`src/rtl/tt_sweep_ctrl_if.sv`:
```
// Start/done control and function-under-test bundle for tt_sweep_ctrl.
// Optional macro TT_ABORT_EN adds the abort request signal.
interface tt_sweep_ctrl_if #(
  parameter int N_IN = 4
);
  localparam int NV = 1 << N_IN;

  logic              start;
  logic [NV-1:0]     expected;
  logic              f_in;
`ifdef TT_ABORT_EN
  logic              abort;
`endif
  logic [N_IN-1:0]   vec;
  logic              busy;
  logic              done;
  logic [NV-1:0]     truth_table;
  logic [N_IN:0]     err_count;
  logic              pass;
  logic [N_IN-1:0]   first_err;

  // Host side: issues start, supplies the expected mask and the function output.
  modport master (
`ifdef TT_ABORT_EN
    output abort,
`endif
    output start, expected, f_in,
    input  vec, busy, done, truth_table, err_count, pass, first_err
  );

  // Sequencer side.
  modport slave (
`ifdef TT_ABORT_EN
    input  abort,
`endif
    input  start, expected, f_in,
    output vec, busy, done, truth_table, err_count, pass, first_err
  );
endinterface

```
`src/rtl/tt_sweep_ctrl.sv`:
```
// Exhaustive truth-table sweep of a combinational function with a self-check
// against an expected minterm mask. Optional macro TT_ABORT_EN adds abort.
module tt_sweep_ctrl #(
  parameter int N_IN   = 4,
  parameter int SETTLE = 1
) (
  input  logic          clk,
  input  logic          reset,
  tt_sweep_ctrl_if.slave sw
);
  localparam int NV = 1 << N_IN;
  localparam int EW = N_IN + 1;
  localparam logic [3:0] SETTLE_C = 4'(SETTLE);

  // NEXT is folded into the sample edge, so the FSM never rests there.
  typedef enum logic [1:0] {IDLE, HOLD, NEXT, DONE} state_t;

  state_t          state_q, state_d;
  logic [3:0]      cnt_q;
  logic [N_IN-1:0] vec_q;
  logic [NV-1:0]   tt_q;
  logic [EW-1:0]   err_q;
  logic [EW-1:0]   err_inc;
  logic [N_IN-1:0] first_err_q;
  logic            pass_q;
  logic            abort_hit;
  logic            sample;
  logic            last_vec;
  logic            mism;
  logic            busy_c;
  logic            done_c;

  always_comb begin
    abort_hit = 1'b0;
`ifdef TT_ABORT_EN
    abort_hit = sw.abort;
`endif
    sample   = (state_q == HOLD) && (cnt_q == 4'd0) && !abort_hit;
    last_vec = &vec_q;
    mism     = (sw.f_in != sw.expected[vec_q]);
    err_inc  = err_q + EW'(mism);
  end

  always_ff @(posedge clk) begin
    if (reset) state_q <= IDLE;
    else       state_q <= state_d;
  end

  always_comb begin
    state_d = state_q;
    unique case (state_q)
      IDLE:    if (sw.start) state_d = HOLD;
      HOLD: begin
        if (abort_hit)               state_d = IDLE;
        else if (sample && last_vec) state_d = DONE;
      end
      DONE:    state_d = IDLE;
      default: state_d = IDLE;
    endcase
  end

  always_comb begin
    busy_c = (state_q == HOLD);
    done_c = (state_q == DONE);
  end

  // Datapath: vector/hold counters and result capture.
  always_ff @(posedge clk) begin
    if (reset) begin
      vec_q       <= '0;
      cnt_q       <= '0;
      tt_q        <= '0;
      err_q       <= '0;
      first_err_q <= '0;
      pass_q      <= 1'b0;
    end else if (state_q == IDLE && sw.start) begin
      vec_q       <= '0;
      cnt_q       <= SETTLE_C;
      tt_q        <= '0;
      err_q       <= '0;
      first_err_q <= '0;
      pass_q      <= 1'b0;
    end else if (state_q == HOLD && !abort_hit) begin
      if (cnt_q != 4'd0) begin
        cnt_q <= cnt_q - 1'b1;
      end else begin
        tt_q[vec_q] <= sw.f_in;
        err_q       <= err_inc;
        if (mism && err_q == '0) first_err_q <= vec_q;
        // pass uses the count including the final vector's result.
        if (last_vec) begin
          pass_q <= (err_inc == '0);
        end else begin
          vec_q <= vec_q + 1'b1;
          cnt_q <= SETTLE_C;
        end
      end
    end
  end

  assign sw.vec         = vec_q;
  assign sw.busy        = busy_c;
  assign sw.done        = done_c;
  assign sw.truth_table = tt_q;
  assign sw.err_count   = err_q;
  assign sw.pass        = pass_q;
  assign sw.first_err   = first_err_q;
endmodule

```
`src/flat_wrapper.sv`:
```
// flat-port wrapper written by rule: the top's interface ports become plain ports
module tt_sweep_ctrl_flat 
#(
  parameter int N_IN   = 4,
  parameter int SETTLE = 1
)
  (clk, reset, sw_start, sw_expected, sw_f_in, sw_vec, sw_busy, sw_done, sw_truth_table, sw_err_count, sw_pass, sw_first_err);
  tt_sweep_ctrl_if #(.N_IN(N_IN)) sw_i ();
  input  logic clk;
  input  logic reset;
  input wire logic [$bits(sw_i.start)-1:0] sw_start;
  input wire logic [$bits(sw_i.expected)-1:0] sw_expected;
  input wire logic [$bits(sw_i.f_in)-1:0] sw_f_in;
  output wire logic [$bits(sw_i.vec)-1:0] sw_vec;
  output wire logic [$bits(sw_i.busy)-1:0] sw_busy;
  output wire logic [$bits(sw_i.done)-1:0] sw_done;
  output wire logic [$bits(sw_i.truth_table)-1:0] sw_truth_table;
  output wire logic [$bits(sw_i.err_count)-1:0] sw_err_count;
  output wire logic [$bits(sw_i.pass)-1:0] sw_pass;
  output wire logic [$bits(sw_i.first_err)-1:0] sw_first_err;
  assign sw_i.start = sw_start;
  assign sw_i.expected = sw_expected;
  assign sw_i.f_in = sw_f_in;
  assign sw_vec = sw_i.vec;
  assign sw_busy = sw_i.busy;
  assign sw_done = sw_i.done;
  assign sw_truth_table = sw_i.truth_table;
  assign sw_err_count = sw_i.err_count;
  assign sw_pass = sw_i.pass;
  assign sw_first_err = sw_i.first_err;
  tt_sweep_ctrl #(.N_IN(N_IN), .SETTLE(SETTLE)) u_core (.clk(clk), .reset(reset), .sw(sw_i));
endmodule
```
`config.mk`:
```
export PLATFORM = ihp-sg13g2
export DESIGN_NAME = tt_sweep_ctrl_flat
export DESIGN_NICKNAME = d
export VERILOG_FILES = /design/src/rtl/tt_sweep_ctrl_if.sv /design/src/rtl/tt_sweep_ctrl.sv /design/src/flat_wrapper.sv
export SDC_FILE = /design/constraint.sdc
export NUM_CORES = 1
export LEC_CHECK = 0
export ABC_AREA = 1
export ABC_CLOCK_PERIOD_IN_PS = 3300
export BUFFER_PORTS_ARGS = -buffer_cell sg13g2_buf_2
export CAP_MARGIN = 20
export CORE_ASPECT_RATIO = 1.25
export CORE_MARGIN = 25
export CORE_UTILIZATION = 45
export CTS_BUF_LIST = sg13g2_buf_2
export DETAILED_ROUTE_END_ITERATION = 6
export PLACE_DENSITY = 0.78
export SLEW_MARGIN = 20
export SYNTH_ARGS = -nofsm -noshare
export SYNTH_HDL_FRONTEND = slang
export SYNTH_SLANG_ARGS = --single-unit
```
`constraint.sdc`:
```
create_clock -name clk -period 3.3 [get_ports clk]
set_clock_uncertainty 0.15 [all_clocks]
set_input_delay 0.66 -clock clk [delete_from_list [all_inputs] [get_ports clk]]
set_output_delay 0.66 -clock clk [all_outputs]
set_load 0.02 [all_outputs]
```
==> metrics.csv <==
metric,value,unit
outcome,finished clean,
cts.sinks,36,
fin_nets,380,
wirelength,7.26,mm
worstHoldPathType,reg -> reg,
slew_viol_final,0,
wl_per_cell,20.1,microns
std_cell_rows,26,
cellLeakagePower,0.221,uW
dieWidth,130,microns
grt_use_total,5.34,%
hold_buffers,0,
rsz0062_at_grt,false,
grt-ovfl-total,0,
cts_buffer_depth,2,
cts_tree,built,
syn_inst,256,
synth_compound_area_share,12.5,%
fill_cells,460,
place_congestion,0.526,
vias,1879,
start_util,46.3,%
grt_max_degree,9,
synth_warnings,1,
min_period_over_period,64.6,%
drv_fanout,0,
ant_nets,0,
synth_comb_area_leader,simple AND/OR/NAND/NOR gates,
dr_wl_metal4,285,microns
io_pins,52,
worstPathMaxFanout,8,
cts_setup_buffers,0,
yosys.cell_types.count,25,
yosys.area_share.xor_xnor,1.21,%
crit_required,3.27,ns
netlist_area,0.00360,sq mm
root_buffer,buf_2,
worst_pin_slew,0.235,ns
crit_arrival,2.10,ns
drcViolationCount,0,
hold_violations,0,
numCtsBuffers,9,
regArea,0.00176,sq mm
setup_violations,0,
tap_cells,0,
tns,0,ns
cap_viol_max_count,0,
clk_pin_slew,0.06,ns
htree_levels,3,
multi_input_area,0.00155,sq mm
syn_avg_cell_area,14.1,sq um
synth_seq_cells,36,
end_kind,register,
dr.pass1.iters,4,
slew_headroom,90.6,%
vdd_drop_max,3.78,mV
antenna_found_initial,0,
yosys.area_share.simple,29.3,%
layout_setup_ws,1.17,ns
max_freq,0.469,GHz
grt_pass1_vias,1895,
dpl.hpwl,5.97,mm
highest_layer,Metal4,
cp-start-kind,register,
place_ws,1.17,ns
wl_metal3,3.04,mm
yosysSeqAreaShare,49.0,%
cts_resized,0,
die_h,150,microns
wl_metal2,3.93,mm
final_cell_mix,"buf_2, inv_1, nand2_1, dfrbpq_1, tiehi",
portBuffers,51,
layout_min_cycle_time,2.13,ns
power_density,188,mW/mm^2
muxShareOfSynthArea,0,%
vias_per_cell,5.19,
final_common_cell,buf_2,
clk_latency,0.24,ns
critical_path_class,reg -> reg,
n_antenna_cell,0,
layout-drive-gt1-share,20.4,%
drt-initial-drc-count,146,
area_growth_syn_to_layout,23.3,%
dieArea,0.0195,sq mm
core_area,0.00778,sq mm
grt_pass1_wl,11.5,mm
synthesized netlist by cell type:
| cell type | instances | area [sq um] |
|---|---|---|
| a21oi_1 | 30 | 272 |
| a21oi_2 | 1 | 14.5 |
| a22oi_1 | 1 | 10.8 |
| and2_1 | 1 | 9.07 |
| buf_1 | 4 | 29.0 |
| buf_8 | 2 | 47.2 |
| dfrbpq_1 | 36 | 1760 |
| inv_1 | 34 | 185 |
| inv_2 | 1 | 7.26 |
| inv_4 | 1 | 10.9 |
| nand2_1 | 36 | 261 |
| nand2_2 | 5 | 54.4 |
| nand2b_1 | 2 | 18.1 |
| nand3_1 | 16 | 145 |
| nand3b_1 | 1 | 12.7 |
| nand4_1 | 1 | 10.9 |
| nor2_1 | 23 | 167 |
| nor2_2 | 5 | 54.4 |
| nor2b_1 | 4 | 36.3 |
| nor2b_2 | 1 | 12.7 |
| nor3_1 | 29 | 263 |
| nor4_1 | 1 | 10.9 |
| o21ai_1 | 17 | 154 |
| tiehi | 1 | 7.26 |
| xnor2_1 | 3 | 43.5 |
registers in the layout (all words and copies together) (netlist names):
register and count:
u_core.sw.truth_table 16, u_core.sw.err_count 5, u_core.cnt_q 4, u_core.sw.first_err 4, u_core.sw.vec 4, u_core.state_q 2
u_core.sw.pass 1
final timing paths:
check / cells after the start / endpoint / startpoint / slack, ns
setup reg to reg: 15 / u_core.sw.pass / u_core.sw.vec[0] / 1.17
hold reg to reg: 2 / u_core.sw.truth_table[13] / u_core.sw.truth_table[13] / 0.14
hold / removal: 2 / u_core.sw.truth_table[13] / u_core.sw.truth_table[13] / 0.14
setup / recovery: 15 / u_core.sw.pass / u_core.sw.vec[0] / 1.17
metal layers:
layer	global-route usage, %	up-vias
Metal1	-	1038
Metal2	14.3	805
Metal3	7.80	36
Metal4	0.193	0
Metal5	0	-
where the power goes:
part	switching, uW	internal (uW)
Clock	95.8	57.3
Sequential	5.53	598
Combinational	51.1	27.1
Total	152	682
logic make-up (layout without fill, tap and decap cells):
group                  count (synthesis)  in the layout
AND/OR/NAND/NOR                      125            125
AO/OA/AOI/OAI                         49             49
XOR/XNOR                               3              3
other                                  1             36
flip-flops                            36             36
buffers and inverters                 42            113
metrics by stage:
step / hold WS [ns] / cell area [sq um] / std cells / total power [uW] / util, %
after detailed placement: 0.130 / 4340 / 349 / 692 / 55.7
after global placement: 0.126 / 4340 / 349 / 691 / 55.7
after global routing: 0.162 / 4440 / 362 / 875 / 57.0
after floorplan: 0.133 / 3860 / 291 / 665 / -
after CTS: 0.147 / 4440 / 362 / 843 / 57.0
final: 0.143 / 4440 / 362 / 835 / 57.0
worst max-delay path, stage by stage (launching register included):
cell and delay (ns):
dfrbpq_1 0.29, buf_1 0.20, nor2_2 0.09, buf_1 0.14, nand2_1 0.05, nand2_1 0.05
nor2_1 0.07, nor2_1 0.04, nor2_1 0.08, nand3_1 0.14, nand2_2 0.10, nand4_1 0.22
nor2b_2 0.10, xnor2_1 0.14, nand2_2 0.08, a21oi_2 0.06
cell type report:
class	instances	share of cell area [%]
Inverter	36	4.58
Clock buffer	9	1.84
Multi-Input combinational cell	177	34.9
Sequential cell	36	39.7
Clock inverter	4	0.490
Timing Repair Buffer	64	12.5
Tie cell	36	5.88
(Power assumes the default switching activity.)
